This design was run with modified .lib files in place of the original ASAP7 PDK's. Gate delays, capacitances and power were changed (see the excerpt below), so these are not the results of the original ASAP7. The PDK's .lef, .gds and wire RC files are unchanged.

File: config.mk
export PLATFORM = asap7
export DESIGN_NAME = cc_base
export DESIGN_NICKNAME = d
export VERILOG_FILES = /design/src/rtl/cc_base.sv
export SDC_FILE = /design/constraint.sdc
export NUM_CORES = 1
export LEC_CHECK = 0
export BC_NLDM_LIB_FILES = /design/modified/asap7sc7p5t_AO_RVT_FF_nldm_211120.lib /design/modified/asap7sc7p5t_INVBUF_RVT_FF_nldm_220122.lib /design/modified/asap7sc7p5t_OA_RVT_FF_nldm_211120.lib /design/modified/asap7sc7p5t_SIMPLE_RVT_FF_nldm_211120.lib /design/modified/asap7sc7p5t_SEQ_RVT_FF_nldm_220123.lib
export BUFFER_PORTS_ARGS = -buffer_cell BUFx2_ASAP7_75t_R
export CAP_MARGIN = 20
export CORE_MARGIN = 1
export CORE_UTILIZATION = 55
export CORNER = BC
export CTS_CLUSTER_SIZE = 12
export DETAILED_ROUTE_END_ITERATION = 10
export GPL_TIMING_DRIVEN = 0
export PLACE_DENSITY = 0.76
export SETUP_SLACK_MARGIN = 20.0
export SYNTH_ARGS = -nofsm -noshare
export SYNTH_HDL_FRONTEND = slang
export SYNTH_SLANG_ARGS = --single-unit
export TNS_END_PERCENT = 20
File: constraint.sdc
# times in ps, capacitances in fF
create_clock -name clk -period 204 [get_ports clk]
set_clock_uncertainty 5 [all_clocks]
set_input_delay 30.6 -clock clk [delete_from_list [all_inputs] [get_ports clk]]
set_output_delay 30.6 -clock clk [all_outputs]
set_load 0.5 [all_outputs]
File: src/rtl/cc_base.sv
// rtl/cc_base.sv - rate-1/2 K=7 tail-biting convolutional encoder (171/133), ping-pong block buffers
// Serial bits fill one bank while the other bank is encoded, one coded symbol per cycle.
module cc_base #(
   parameter int BLOCK_BITS = 48
) (
   input  logic       clk,
   input  logic       reset,
   input  logic       valid_in,
   input  logic       cur_in,
   output logic [1:0] z,
   output logic       valid_out
);

   localparam int N  = BLOCK_BITS;
   localparam int IW = $clog2(N);

   typedef enum logic {IDLE, ENCODE} state_t;

   state_t         state_q, state_d;
   logic [N-1:0]   bank0_q, bank0_d;
   logic [N-1:0]   bank1_q, bank1_d;
   logic [1:0]     full_q, full_d;
   logic           fill_bank_q, fill_bank_d;
   logic           enc_bank_q, enc_bank_d;
   logic [IW-1:0]  wr_idx_q, wr_idx_d;
   logic [IW-1:0]  step_q, step_d;
   logic [5:0]     sr_q, sr_d;
   logic [1:0]     z_q, z_d;
   logic           valid_q, valid_d;

   logic [N-1:0]   enc_data;
   logic [5:0]     cur_sr;
   logic [IW-1:0]  cur_idx;
   logic           go;
   logic           b;

   always_comb begin
      bank0_d     = bank0_q;
      bank1_d     = bank1_q;
      wr_idx_d    = wr_idx_q;
      fill_bank_d = fill_bank_q;
      full_d      = full_q;
      state_d     = state_q;
      step_d      = step_q;
      sr_d        = sr_q;
      enc_bank_d  = enc_bank_q;
      z_d         = 2'b00;
      valid_d     = 1'b0;
      enc_data    = enc_bank_q ? bank1_q : bank0_q;
      cur_sr      = sr_q;
      cur_idx     = step_q;
      go          = 1'b0;

      if (valid_in) begin
         if (fill_bank_q) bank1_d[wr_idx_q] = cur_in;
         else             bank0_d[wr_idx_q] = cur_in;
         if (wr_idx_q == IW'(N - 1)) begin
            wr_idx_d               = '0;
            full_d[fill_bank_q]    = 1'b1;
            fill_bank_d            = ~fill_bank_q;
         end else begin
            wr_idx_d = wr_idx_q + IW'(1);
         end
      end

      // Step 0 is produced straight from IDLE using the tail-biting preload (last 6 block bits).
      case (state_q)
         IDLE: begin
            if (full_q[enc_bank_q]) begin
               go      = 1'b1;
               cur_idx = '0;
               for (int k = 1; k <= 6; k++) cur_sr[k-1] = enc_data[N-k];
            end
         end
         ENCODE: go = 1'b1;
         default: go = 1'b0;
      endcase

      b = enc_data[cur_idx];

      if (go) begin
         z_d     = {b ^ cur_sr[1] ^ cur_sr[2] ^ cur_sr[4] ^ cur_sr[5],
                    b ^ cur_sr[0] ^ cur_sr[1] ^ cur_sr[2] ^ cur_sr[5]};
         valid_d = 1'b1;
         sr_d    = {cur_sr[4:0], b};
         if (cur_idx == IW'(N - 1)) begin
            state_d            = IDLE;
            step_d             = '0;
            full_d[enc_bank_q] = 1'b0;
            enc_bank_d         = ~enc_bank_q;
         end else begin
            state_d = ENCODE;
            step_d  = cur_idx + IW'(1);
         end
      end
   end

   always_ff @(posedge clk or negedge reset) begin
      if (!reset) begin
         state_q     <= IDLE;
         bank0_q     <= '0;
         bank1_q     <= '0;
         full_q      <= 2'b00;
         fill_bank_q <= 1'b0;
         enc_bank_q  <= 1'b0;
         wr_idx_q    <= '0;
         step_q      <= '0;
         sr_q        <= '0;
         z_q         <= 2'b00;
         valid_q     <= 1'b0;
      end else begin
         state_q     <= state_d;
         bank0_q     <= bank0_d;
         bank1_q     <= bank1_d;
         full_q      <= full_d;
         fill_bank_q <= fill_bank_d;
         enc_bank_q  <= enc_bank_d;
         wr_idx_q    <= wr_idx_d;
         step_q      <= step_d;
         sr_q        <= sr_d;
         z_q         <= z_d;
         valid_q     <= valid_d;
      end
   end

   assign z         = z_q;
   assign valid_out = valid_q;

endmodule

File: asap7_excerpts/config.mk
# From asap7/config.mk (excerpt)
# A value set with ?= is a default, which the design's own settings replace.
export DONT_USE_CELLS          = *x1p*_ASAP7* *xp*_ASAP7*
export DONT_USE_CELLS          += SDF* ICG*
export PLACE_DENSITY ?= 0.60
export MIN_ROUTING_LAYER       ?= M2
export MIN_CLK_ROUTING_LAYER   ?= M4
export MAX_ROUTING_LAYER       ?= M7
File: asap7_excerpts/tech.lef
# From asap7/lef/asap7_tech_1x_201209.lef (excerpt)
LAYER M1
  TYPE ROUTING ;
  DIRECTION VERTICAL ;
  PITCH 0.036 ;
  WIDTH 0.018 ;
END M1
LAYER M2
  TYPE ROUTING ;
  DIRECTION HORIZONTAL ;
  WIDTH 0.018 ;
  PITCH 0.045 0.036 ;
END M2
LAYER M3
  TYPE ROUTING ;
  DIRECTION VERTICAL ;
  PITCH 0.036 ;
  WIDTH 0.018 ;
END M3
LAYER M4
  TYPE ROUTING ;
  DIRECTION HORIZONTAL ;
  PITCH 0.048 ;
  WIDTH 0.024 ;
END M4
LAYER M5
  TYPE ROUTING ;
  DIRECTION VERTICAL ;
  PITCH 0.048 ;
  WIDTH 0.024 ;
END M5
LAYER M6
  TYPE ROUTING ;
  DIRECTION HORIZONTAL ;
  PITCH 0.064 ;
  WIDTH 0.032 ;
END M6
LAYER M7
  TYPE ROUTING ;
  DIRECTION VERTICAL ;
  PITCH 0.064 ;
  WIDTH 0.032 ;
  TYPE ROUTING ;
  DIRECTION VERTICAL ;
END M7
# From asap7/lef/asap7sc7p5t_28_R_1x_220121a.lef (excerpt)
SITE asap7sc7p5t
  CLASS CORE ;
  SIZE 0.054 BY 0.270 ;
END asap7sc7p5t
File: asap7_excerpts/setRC.tcl
# From asap7/setRC.tcl (excerpt)
# Resistance in kohm and capacitance in fF, per um of wire. Final timing uses extracted values instead.
set_layer_rc -layer M2 -resistance 4.62311E-02 -capacitance 1.84542E-01
set_layer_rc -layer M3 -resistance 3.63251E-02 -capacitance 1.53955E-01
set_layer_rc -layer M4 -resistance 2.03083E-02 -capacitance 1.89434E-01
set_layer_rc -layer M5 -resistance 1.93005E-02 -capacitance 1.71593E-01
set_layer_rc -layer M6 -resistance 1.18619E-02 -capacitance 1.76146E-01
set_layer_rc -layer M7 -resistance 1.25311E-02 -capacitance 1.47030E-01
set_wire_rc -signal -resistance 3.23151E-02 -capacitance 1.73323E-01
set_wire_rc -clock -resistance 5.13971E-02 -capacitance 1.44549E-01
File: asap7_excerpts/modified/cells.lib
/* modified .lib (not the original values) */
/* An excerpt, not the whole library; the values are the modified ones that the flow read. It holds,
   for a selection of cell families, the type with the most total area after synthesis. Some cells
   of the worst setup path after layout are included. Delay tables are given for some arcs of that
   path, cut to the rows and columns near its slews and loads. Of an arc's conditions, only those
   that set its delay on the path are kept. The other tables are samples, cut to their first index
   points. All files have the units and conditions of the first. Other cells, attributes and tables
   are omitted. */
/* /design/modified/asap7sc7p5t_AO_RVT_FF_nldm_211120.lib (modified) */
library (asap7sc7p5t_AO_RVT_FF_nldm_211120) {
  delay_model : table_lookup;
  capacitive_load_unit (1,ff);
  leakage_power_unit : "1pW";
  time_unit : "1ps";
  voltage_unit : "1V";
  nom_voltage : 0.77;
  lu_table_template (delay_template_7x7_x1) {
    variable_1 : input_net_transition;
    variable_2 : total_output_net_capacitance;
  }
  power_lut_template (power_template_7x7_x1) {
    variable_1 : input_transition_time;
    variable_2 : total_output_net_capacitance;
  }
  cell (AO21x1_ASAP7_75t_R) {
    area : 0.08748;
    leakage_power () {
      value : 38.5471;
    }
    pin (Y) {
      direction : output;
      function : "(A1 * A2) + (B)";
      internal_power () {
        related_pin : "B";
        when : "(!A1 * !A2)";
        rise_power (power_template_7x7_x1) {
          index_1 ("5, 10, 20");
          index_2 ("0.72, 1.44");
          values ( \
            "0.122072, 0.127815", \
            "0.11621, 0.120936", \
            "0.112778, 0.117062" \
          );
        }
      }
    }
    pin (A1) {
      direction : input;
      capacitance : 0.533207;
    }
    pin (A2) {
      direction : input;
      capacitance : 0.545389;
    }
    pin (B) {
      direction : input;
      capacitance : 0.545638;
    }
  }
  cell (AO221x1_ASAP7_75t_R) {
    area : 0.1458;
    pin (Y) {
      direction : output;
      function : "(A1 * A2) + (B1 * B2) + (C)";
      timing () {
        related_pin : "A2";
        timing_sense : positive_unate;
        timing_type : combinational;
        when : "(A1 * !B1 * !B2 * !C)";
        cell_rise (delay_template_7x7_x1) {
          index_1 ("5, 10, 20, 40");
          index_2 ("0.72, 1.44");
          values ( \
            "17.3678, 19.627", \
            "18.2105, 20.4659", \
            "19.9167, 22.1646", \
            "22.8296, 25.1167" \
          );
        }
      }
    }
    pin (A1) {
      direction : input;
      capacitance : 0.450982;
    }
    pin (A2) {
      direction : input;
      capacitance : 0.421582;
    }
    pin (B1) {
      direction : input;
      capacitance : 0.490574;
    }
    pin (B2) {
      direction : input;
      capacitance : 0.462324;
    }
    pin (C) {
      direction : input;
      capacitance : 0.459594;
    }
  }
}
/* /design/modified/asap7sc7p5t_INVBUF_RVT_FF_nldm_220122.lib (modified) */
library (asap7sc7p5t_INVBUF_RVT_FF_nldm_211120) {
  lu_table_template (delay_template_7x7_x1) {
    variable_1 : input_net_transition;
    variable_2 : total_output_net_capacitance;
  }
  cell (BUFx2_ASAP7_75t_R) {
    area : 0.0729;
    leakage_power () {
      value : 68.7131;
    }
    pin (Y) {
      direction : output;
      function : "A";
    }
    pin (A) {
      direction : input;
      capacitance : 0.496256;
    }
  }
  cell (BUFx3_ASAP7_75t_R) {
    area : 0.08748;
    pin (Y) {
      direction : output;
      function : "A";
      timing () {
        related_pin : "A";
        timing_sense : positive_unate;
        timing_type : combinational;
        cell_fall (delay_template_7x7_x1) {
          index_1 ("20, 40, 80, 160");
          index_2 ("5.76, 11.52");
          values ( \
            "18.8644, 23.1475", \
            "23.1655, 27.5328", \
            "29.1876, 33.6573", \
            "37.5106, 42.2257" \
          );
        }
      }
    }
    pin (A) {
      direction : input;
      capacitance : 0.596421;
    }
  }
  cell (INVx1_ASAP7_75t_R) {
    area : 0.04374;
    leakage_power () {
      value : 21.5267;
    }
    pin (Y) {
      direction : output;
      function : "!A";
    }
    pin (A) {
      direction : input;
      capacitance : 0.55381;
    }
  }
  cell (INVx2_ASAP7_75t_R) {
    area : 0.05832;
    pin (Y) {
      direction : output;
      function : "!A";
      timing () {
        related_pin : "A";
        timing_sense : negative_unate;
        timing_type : combinational;
        cell_rise (delay_template_7x7_x1) {
          index_1 ("20, 40");
          index_2 ("1.44, 2.88, 5.76");
          values ( \
            "6.93752, 9.46084, 13.3047", \
            "9.22152, 12.5589, 17.7745" \
          );
        }
      }
    }
    pin (A) {
      direction : input;
      capacitance : 1.06956;
    }
  }
}
/* /design/modified/asap7sc7p5t_OA_RVT_FF_nldm_211120.lib (modified) */
library (asap7sc7p5t_OA_RVT_FF_nldm_211120) {
  lu_table_template (delay_template_7x7_x1) {
    variable_1 : input_net_transition;
    variable_2 : total_output_net_capacitance;
  }
  cell (OA21x2_ASAP7_75t_R) {
    area : 0.10206;
    leakage_power () {
      value : 68.6679;
    }
    pin (Y) {
      direction : output;
      function : "(A1 * B) + (A2 * B)";
      timing () {
        related_pin : "A1";
        timing_sense : positive_unate;
        timing_type : combinational;
        cell_rise (delay_template_7x7_x1) {
          index_1 ("5, 10, 20");
          index_2 ("1.44, 2.88");
          values ( \
            "8.04785, 9.34998", \
            "8.79985, 10.1023", \
            "10.2416, 11.5306" \
          );
        }
      }
    }
    pin (A1) {
      direction : input;
      capacitance : 0.655458;
    }
    pin (A2) {
      direction : input;
      capacitance : 0.687399;
    }
    pin (B) {
      direction : input;
      capacitance : 0.6745;
    }
  }
}
/* /design/modified/asap7sc7p5t_SIMPLE_RVT_FF_nldm_211120.lib (modified) */
library (asap7sc7p5t_SIMPLE_RVT_FF_nldm_250407) {
  lu_table_template (delay_template_7x7) {
    variable_1 : input_net_transition;
    variable_2 : total_output_net_capacitance;
  }
  power_lut_template (power_template_7x7) {
    variable_1 : input_transition_time;
    variable_2 : total_output_net_capacitance;
  }
  cell (AND2x2_ASAP7_75t_R) {
    area : 0.08748;
    cell_leakage_power : 82.2506;
    leakage_power () {
      value : 82.2506;
    }
    pin (Y) {
      direction : output;
      function : "(A * B)";
      timing () {
        related_pin : "B";
        timing_sense : positive_unate;
        timing_type : combinational;
        cell_rise (delay_template_7x7) {
          index_1 ("5, 10");
          index_2 ("1.44, 2.88");
          values ( \
            "9.60472, 11.2622", \
            "10.5649, 12.2152" \
          );
        }
      }
      internal_power () {
        related_pin : "B";
        rise_power (power_template_7x7) {
          index_1 ("5, 10, 20");
          index_2 ("1.44, 2.88, 5.76");
          values ( \
            "0.589023, 0.608693, 0.627625", \
            "0.580117, 0.59731, 0.618158", \
            "0.568908, 0.579543, 0.601873" \
          );
        }
      }
    }
    pin (A) {
      direction : input;
      capacitance : 0.627735;
    }
    pin (B) {
      direction : input;
      capacitance : 0.640482;
    }
  }
  cell (NAND2x1_ASAP7_75t_R) {
    area : 0.08748;
    cell_leakage_power : 41.623;
    leakage_power () {
      value : 41.623;
    }
    pin (Y) {
      direction : output;
      function : "(!A) + (!B)";
    }
    pin (A) {
      direction : input;
      capacitance : 1.08977;
    }
    pin (B) {
      direction : input;
      capacitance : 1.09136;
    }
  }
  cell (NAND3x1_ASAP7_75t_R) {
    area : 0.16038;
    pin (Y) {
      direction : output;
      function : "(!A) + (!B) + (!C)";
      timing () {
        related_pin : "A";
        timing_sense : negative_unate;
        timing_type : combinational;
        cell_rise (delay_template_7x7) {
          index_1 ("10, 20, 40");
          index_2 ("0.72, 1.44");
          values ( \
            "5.84842, 7.25898", \
            "7.49857, 9.29082", \
            "9.89999, 12.2224" \
          );
        }
      }
    }
    pin (A) {
      direction : input;
      capacitance : 1.43489;
    }
    pin (B) {
      direction : input;
      capacitance : 1.39578;
    }
    pin (C) {
      direction : input;
      capacitance : 1.34674;
    }
  }
  cell (NOR2x1_ASAP7_75t_R) {
    area : 0.08748;
    cell_leakage_power : 21.1015;
    leakage_power () {
      value : 21.1015;
    }
    pin (Y) {
      direction : output;
      function : "(!A * !B)";
      timing () {
        related_pin : "A";
        timing_sense : negative_unate;
        timing_type : combinational;
        cell_rise (delay_template_7x7) {
          index_1 ("5, 10");
          index_2 ("0.72, 1.44");
          values ( \
            "5.01103, 6.40619", \
            "5.91112, 7.35081" \
          );
        }
      }
    }
    pin (A) {
      direction : input;
      capacitance : 1.01318;
    }
    pin (B) {
      direction : input;
      capacitance : 1.0269;
    }
  }
  cell (OR3x1_ASAP7_75t_R) {
    area : 0.08748;
    cell_leakage_power : 67.7102;
    leakage_power () {
      value : 67.7102;
    }
    pin (Y) {
      direction : output;
      function : "(A) + (B) + (C)";
    }
    pin (A) {
      direction : input;
      capacitance : 0.732138;
    }
    pin (B) {
      direction : input;
      capacitance : 0.686769;
    }
    pin (C) {
      direction : input;
      capacitance : 0.72382;
    }
  }
  cell (OR4x1_ASAP7_75t_R) {
    area : 0.10206;
    pin (Y) {
      direction : output;
      function : "(A) + (B) + (C) + (D)";
      timing () {
        related_pin : "B";
        timing_sense : positive_unate;
        timing_type : combinational;
        cell_fall (delay_template_7x7) {
          index_1 ("10, 20");
          index_2 ("0.72, 1.44, 2.88");
          values ( \
            "20.9829, 23.4271, 27.423", \
            "22.8023, 25.2403, 29.238" \
          );
        }
      }
    }
    pin (A) {
      direction : input;
      capacitance : 0.735762;
    }
    pin (B) {
      direction : input;
      capacitance : 0.687282;
    }
    pin (C) {
      direction : input;
      capacitance : 0.685814;
    }
    pin (D) {
      direction : input;
      capacitance : 0.706096;
    }
  }
  cell (TIEHIx1_ASAP7_75t_R) {
    area : 0.04374;
    cell_leakage_power : 0.423775;
    leakage_power () {
      value : 0.423775;
    }
    pin (H) {
      direction : output;
      function : "1";
    }
  }
  cell (XNOR2x2_ASAP7_75t_R) {
    area : 0.16038;
    cell_leakage_power : 151.278;
    leakage_power () {
      value : 151.278;
    }
    pin (Y) {
      direction : output;
      function : "(A * B) + (!A * !B)";
      timing () {
        related_pin : "A";
        timing_sense : non_unate;
        timing_type : combinational;
        cell_rise (delay_template_7x7) {
          index_1 ("20, 40");
          index_2 ("1.44, 2.88, 5.76");
          values ( \
            "14.3477, 15.7097, 18.156", \
            "16.0939, 17.4556, 19.901" \
          );
        }
      }
    }
    pin (A) {
      direction : input;
      capacitance : 1.10388;
    }
    pin (B) {
      direction : input;
      capacitance : 1.03463;
    }
  }
}
/* /design/modified/asap7sc7p5t_SEQ_RVT_FF_nldm_220123.lib (modified) */
library (asap7sc7p5t_SEQ_RVT_FF_nldm_220123) {
  lu_table_template (delay_template_7x7) {
    variable_1 : input_net_transition;
    variable_2 : total_output_net_capacitance;
  }
  power_lut_template (passive_power_template_7x1) {
    variable_1 : input_transition_time;
  }
  cell (DFFASRHQNx1_ASAP7_75t_R) {
    area : 0.37908;
    leakage_power () {
      value : 104.869;
    }
    pin (QN) {
      direction : output;
      function : "IQN";
      timing () {
        related_pin : "CLK";
        timing_sense : non_unate;
        timing_type : rising_edge;
        cell_fall (delay_template_7x7) {
          index_1 ("5, 10");
          index_2 ("2.88, 5.76");
          values ( \
            "31.7945, 38.3451", \
            "32.8403, 39.3889" \
          );
        }
      }
    }
    pin (CLK) {
      direction : input;
      capacitance : 0.392459;
      internal_power () {
        when : "(!D * !RESETN * !SETN * !QN)";
        rise_power (passive_power_template_7x1) {
          index_1 ("5, 10, 20");
          values ( \
            "0.22746, 0.224169, 0.220981" \
          );
        }
      }
    }
    pin (D) {
      direction : input;
      capacitance : 0.486275;
    }
    pin (RESETN) {
      direction : input;
      capacitance : 0.626269;
    }
    pin (SETN) {
      direction : input;
      capacitance : 0.908279;
    }
    ff (IQN,IQNN) {
      clear : "!SETN";
      clocked_on : "CLK";
      next_state : "!D";
      preset : "!RESETN";
    }
  }
}
# results with the modified .lib
The excerpt's cells in the synthesized netlist

Instances and area:

| cell type                     | number | area (sq um) |
|---|---|---|
| DFFASRHQNx1                   | 122    | 46.248 |
| AO21x1                        | 108    | 9.448 |
| AND2x2                        | 84     | 7.348 |
| NOR2x1                        | 79     | 6.911 |
| BUFx2                         | 58     | 4.228 |
| NAND2x1                       | 32     | 2.799 |
| OA21x2                        | 26     | 2.654 |
| XNOR2x2                       | 12     | 1.925 |
| OR3x1                         | 21     | 1.837 |
| AO221x1                       | 10     | 1.458 |
| OR4x1                         | 14     | 1.429 |
| INVx1                         | 28     | 1.225 |
| NAND3x1                       | 3      | 0.481 |
| BUFx3                         | 3      | 0.262 |
| INVx2                         | 3      | 0.175 |
| TIEHIx1                       | 1      | 0.044 |
| types not in the excerpt (18) | 171    | 18.764 |
| all cells                     | 775    | 107.236 |

Cell delays on the worst setup path of the routed design

Loads are pin plus wire capacitance. Wire resistance can move a delay away from a plain table lookup.

Path kind: reg-to-reg
Clock arrival at the launching flip-flop: 51.3 ps

Arcs:

| cell type   | timing arc | edge in and out | input wire delay (ps) | slew at the input (ps) | fanout | output load (fF) | arc delay (ps) |
|---|---|---|---|---|---|---|---|
| DFFASRHQNx1 | CLK -> QN  | rise -> fall    | 0.0                   | 9.0                    | 4      | 3.78             | 34.3 |
| INVx2       | A -> Y     | fall -> rise    | 0.8                   | 22.6                   | 5      | 4.41             | 11.8 |
| AOI211x1    | A1 -> Y    | rise -> fall    | 0.2                   | 15.9                   | 6      | 4.67             | 25.7 |
| BUFx3       | A -> Y     | fall -> fall    | 0.6                   | 46.8                   | 5      | 6.05             | 24.1 |
| OR4x1       | B -> Y     | fall -> fall    | 0.3                   | 13.4                   | 1      | 1.07             | 22.8 |
| OR4x1       | B -> Y     | fall -> fall    | 0.1                   | 10.0                   | 1      | 1.70             | 24.1 |
| NAND3x1     | A -> Y     | fall -> rise    | 0.2                   | 13.0                   | 1      | 0.78             | 6.4 |
| AO221x1     | A2 -> Y    | rise -> rise    | 0.1                   | 10.1                   | 1      | 1.02             | 19.1 |
| AO32x1      | B2 -> Y    | rise -> rise    | 0.2                   | 10.0                   | 3      | 3.76             | 23.7 |
| XNOR2x2     | A -> Y     | rise -> rise    | 1.1                   | 25.2                   | 1      | 0.67             | 14.1 |
| AND2x2      | B -> Y     | rise -> rise    | 0.0                   | 4.1                    | 1      | 0.66             | 8.5 |

Data arrival time: 269.6 ps
Required time: 240.2 ps
Path slack: -29.4 ps

# results with the modified .lib
==> impl_results.md <==
- Timing endpoint of the critical path: z[0]$_DFF_PN0_
- Die extent in y: 15.96 µm
- Clk pwr share: 20.8%
- Worst setup slack for register-to-register paths: -29 ps
- Post-DR wirelength/cell: 2.483 µm
- Portion of the clock cycle consumed by the worst path in the final layout: 114.4%
- Run status: finished with violations
- Final Hold Slack: 2.806 ps
- Count of TritonRoute iterations in the first routing pass: 4
- Cell count after synthesis: 775
- Final Critical Period: 233.4 ps
- Rel. slew slack: 63.71%
- Switching share of power: 40.60%
- Predominant post-synthesis flop cell: DFFASRHQNx1_ASAP7_75t_R
- Internal Pwr Total: 0.002612 W
- Drt via density: 7.770
- Wire length on M4: 344 µm
- Max Root-Sink Buffers: 2
- Switching Power: 0.001785 W
- Number of top-level pins: 7
- Total of buffers placed on input and output ports: 4
- Inserted Diodes: 0
- Clock latency at the later pin of the worst-skew pair: 53 ps
- Worst endpoint data arrival time: 270 ps
- Horizontal die dimension: 15.96 µm
- Final hold viol count: 0
- Violations in the final reports: negative setup slack
- Critical R2R Launch: enc_bank_q$_DFFE_PN0P_
- Gr usage total: 12.33%
- Growth of design area from synthesis to finish: 14.14%
- Max_cap viols: 0
- Cells traversed along the worst timing path: INVx2, AOI211x1, BUFx3, OR4x1, OR4x1, NAND3x1, AO221x1, AO32x1, XNOR2x2, AND2x2
- Reg clk slew, reported paths: 9 ps
- Part of the power in combinational logic: 49.9%
- Effective utilization at floorplan: 55.90%
- Post-detailed-placement half-perimeter wirelength: 1883 µm
- Number of DRC violations after detailed-routing iteration 0: 212
- Asr flop ratio synth: 100.0%
- Number of failing setup endpoints in the final timing report: 8
- Category of the worst setup path launch point: register
- Post-detailed-route DRC marker count: 0
- Worst path max stage delay: 34 ps
- Slowest stage cell, crit path: DFFASRHQNx1_ASAP7_75t_R
- Part of the power in registers: 29.3%
- Path class of the lowest-slack min-delay path: in2reg
- Final weighted congestion of routability-driven global placement: 0.5852
- CTS root buffer: BUFx4_ASAP7_75t_R
- Flop and latch count out of synthesis: 122
- TritonCTS clock tree: built
- Worst setup EP type: register
- Grt ovf: 0
- Part of the Yosys area used for sequential elements: 43.13%
- Stages on the worst setup path: 10
- Avg Inst Size Synth: 0.1384 µm²
- Max Transition Viols Final: 0
- Cells on worst reg2reg path: 10
- Wirelength, routed: 2595 µm
- Syn Std Cell Area: 107.2 µm²
- Slew @ Worst Pin: 116.1 ps
- Crit Path Class: reg2reg
- DIE AREA: 254.8 µm²
- Number of routed nets with antenna violations: 0
- Number of CTS-inserted buffers: 17
- Fmax: 4285 MHz
- DR vias: 8,120
- Capture instance of the worst register-to-register path: z[0]$_DFF_PN0_
- # rows: 51
- Worst setup margin: -29.39 ps
- Leakage component of the power: 44.78 nW
- Crit. Startpoint: enc_bank_q$_DFFE_PN0P_
- Crit path top cell by count: OR4x1_ASAP7_75t_R
- M2 routed wirelength after detailed routing: 935 µm
- Count of yosys warnings during synthesis: 1
- Global-route wire length before repair: 3915 µm
- Worst ir drop on vdd: 11,250 µV
- Proportion of layout cells with a drive suffix above 1: 29.59%
- Deepest level of the CTS H-tree: 4
- Largest fanout on the critical path: 6
- Total number of nets in the final design: 934
- Via count of the first global-routing pass: 6,942
- Power density cells: 35,920 nW/µm²
- Post-route setup TNS: -111.7 ps
- Clk sinks: 122
- Maximum number of pins on one net before global-route repair: 44
- Buffers & Inverters on Critical Path: 2
- Family with the most delay on the worst path: compound AO/OA/AOI/OAI gates
- Routed wire length on M3: 1251 µm
- Library cells used by synthesis: 34
- Setup repair after global routing missed its margin: yes
- Core Region: 191.8 µm²
- Data required time at the worst endpoint: 240 ps
-- registers in the layout (all words and copies together) (netlist names), 2 cells and up --
signal    count
bank1_q      48
sr_q          6
bank0_q      48
full_q        2
wr_idx_q      6
z             2
step_q        6
-- cells in the mapped netlist, types with 5 or more instances --
cell	count	share of area, %
OA21x2_ASAP7_75t_R	26	2.5
AND2x2_ASAP7_75t_R	84	6.9
NOR2x1_ASAP7_75t_R	79	6.4
OA211x2_ASAP7_75t_R	17	1.8
INVx1_ASAP7_75t_R	28	1.1
AND4x1_ASAP7_75t_R	13	1.2
AOI211x1_ASAP7_75t_R	6	0.98
AO21x1_ASAP7_75t_R	108	8.8
DFFASRHQNx1_ASAP7_75t_R	122	43
NAND2x1_ASAP7_75t_R	32	2.6
OR4x1_ASAP7_75t_R	14	1.3
AND3x1_ASAP7_75t_R	63	5.1
XNOR2x2_ASAP7_75t_R	12	1.8
OAI21x1_ASAP7_75t_R	6	0.65
AOI21x1_ASAP7_75t_R	23	2.5
AO221x1_ASAP7_75t_R	10	1.4
BUFx2_ASAP7_75t_R	58	3.9
AND5x1_ASAP7_75t_R	5	0.54
OR3x1_ASAP7_75t_R	21	1.7
OR2x2_ASAP7_75t_R	19	1.5
-- stage by stage --
stage          util, %  total power [W]  std cells  setup WS (ps)  cell area [µm²]
5_1_grt          63.80         0.004515       1045         -32.20            122.4
3_5_place_dp     60.69         0.003407       1004         -24.37            116.4
2_1_floorplan        -         0.003088        896         -4.672            112.5
4_1_cts          63.70         0.004352       1044         -24.85            122.2
6_report         63.80         0.004397       1045         -29.39            122.4
3_3_place_gp     60.36         0.003386       1002         -25.42            115.8
-- power groups by stage --
stage / logic, W / registers [W] / clock network (W)
2_1_floorplan: 0.00187 / 0.00122 / 0
3_3_place_gp: 0.00209 / 0.00129 / 0
3_5_place_dp: 0.00212 / 0.00129 / 0
4_1_cts: 0.00216 / 0.00128 / 0.000918
5_1_grt: 0.00227 / 0.00130 / 0.000948
6_report: 0.00219 / 0.00129 / 0.000914
-- routing by layer --
layer | global-route usage, % | vias to the layer above | part of all wire [%]
M3 | 24.02 | 715 | 48
M2 | 30.95 | 4472 | 36
M6 | 0 | 0 | 0.039
M4 | 2.692 | 62 | 13
M5 | 2.935 | 2 | 2.4
M1 | - | 2869 | -
M7 | 0 | - | 0
-- area by class of cell --
cell class / count / area [µm²]
plain buffers: 61 / 4.534
clock buffers: 18 / 3.601
clock inverters: 14 / 1.516
fillers: 1012 / 69.44
inverters: 31 / 1.400
multi-input cells: 560 / 55.11
flip-flops and latches: 122 / 46.25
well taps: 102 / 2.974
tie cells: 122 / 5.336
repair buffers: 15 / 1.677
-- worst reg2reg max path: stages (launching register included) --
cell                     delay, ps
DFFASRHQNx1_ASAP7_75t_R         34
INVx2_ASAP7_75t_R               13
AOI211x1_ASAP7_75t_R            26
BUFx3_ASAP7_75t_R               25
OR4x1_ASAP7_75t_R               23
OR4x1_ASAP7_75t_R               24
NAND3x1_ASAP7_75t_R              7
AO221x1_ASAP7_75t_R             19
AO32x1_ASAP7_75t_R              24
XNOR2x2_ASAP7_75t_R             15
AND2x2_ASAP7_75t_R               9
-- kinds of logic after synthesis --
family                    Yosys count  share of synthesized area, %
xor gates and xnor gates           13                         1.944
DFF                               122                         43.13
other                               1                       0.04079
and+or+nand+nor                   335                         28.09
AOI/OAI and AO/OA                 212                         21.31
buffers and inverters              92                         5.493
-- worst min path at each step --
stage | endpoint | from | cells after the start
2_1_floorplan | bank0_q[0]$_DFFE_PN0P_ | reset | 0
3_3_place_gp | sr_q[4]$_DFFE_PN0P_ | sr_q[4]$_DFFE_PN0P_ | 1
3_5_place_dp | sr_q[4]$_DFFE_PN0P_ | sr_q[4]$_DFFE_PN0P_ | 1
4_1_cts | bank1_q[22]$_DFFE_PN0P_ | cur_in | 3
5_1_grt | bank1_q[22]$_DFFE_PN0P_ | cur_in | 3
6_report | bank1_q[22]$_DFFE_PN0P_ | cur_in | 3
-- layout by cell type, fill, tap and decap left out, types with 2 or more instances in the layout --
cell type,synthesis,routed
DFFASRHQNx1_ASAP7_75t_R,122,122
AOI211x1_ASAP7_75t_R,6,6
NOR2x1_ASAP7_75t_R,79,78
OR5x1_ASAP7_75t_R,2,2
OR3x1_ASAP7_75t_R,21,21
AO21x1_ASAP7_75t_R,108,108
BUFx16f_ASAP7_75t_R,0,2
XNOR2x2_ASAP7_75t_R,12,12
AND2x2_ASAP7_75t_R,84,84
OA31x2_ASAP7_75t_R,3,3
OR4x1_ASAP7_75t_R,14,14
NAND3x1_ASAP7_75t_R,3,3
BUFx2_ASAP7_75t_R,58,64
INVx1_ASAP7_75t_R,28,28
TIEHIx1_ASAP7_75t_R,1,122
AO211x2_ASAP7_75t_R,3,3
OR2x2_ASAP7_75t_R,19,19
AO221x1_ASAP7_75t_R,10,10
INVx5_ASAP7_75t_R,0,3
OA21x2_ASAP7_75t_R,26,26
BUFx10_ASAP7_75t_R,0,16
INVx6_ASAP7_75t_R,0,2
INVx4_ASAP7_75t_R,0,5
AOI22x1_ASAP7_75t_R,3,3
AND3x1_ASAP7_75t_R,63,63
NAND2x1_ASAP7_75t_R,32,32
AOI21x1_ASAP7_75t_R,23,23
AND5x1_ASAP7_75t_R,5,5
INVx3_ASAP7_75t_R,0,3
AND4x1_ASAP7_75t_R,13,13
BUFx3_ASAP7_75t_R,3,9
OAI21x1_ASAP7_75t_R,6,6
OA211x2_ASAP7_75t_R,17,17
AO32x1_ASAP7_75t_R,3,3
INVx2_ASAP7_75t_R,3,3
-- what timing repair did --
action / in CTS / in global routing
hold endpoints to repair: 39 / 0
cloned: 1 / 0
endpoints found under the setup margin: 9 / 12
pin swaps: 4 / 1
gates resized for setup: 0 / 4
setup buffers: 4 / 1
hold buffers: 3 / 0
Power figures use the tool's default switching activity.
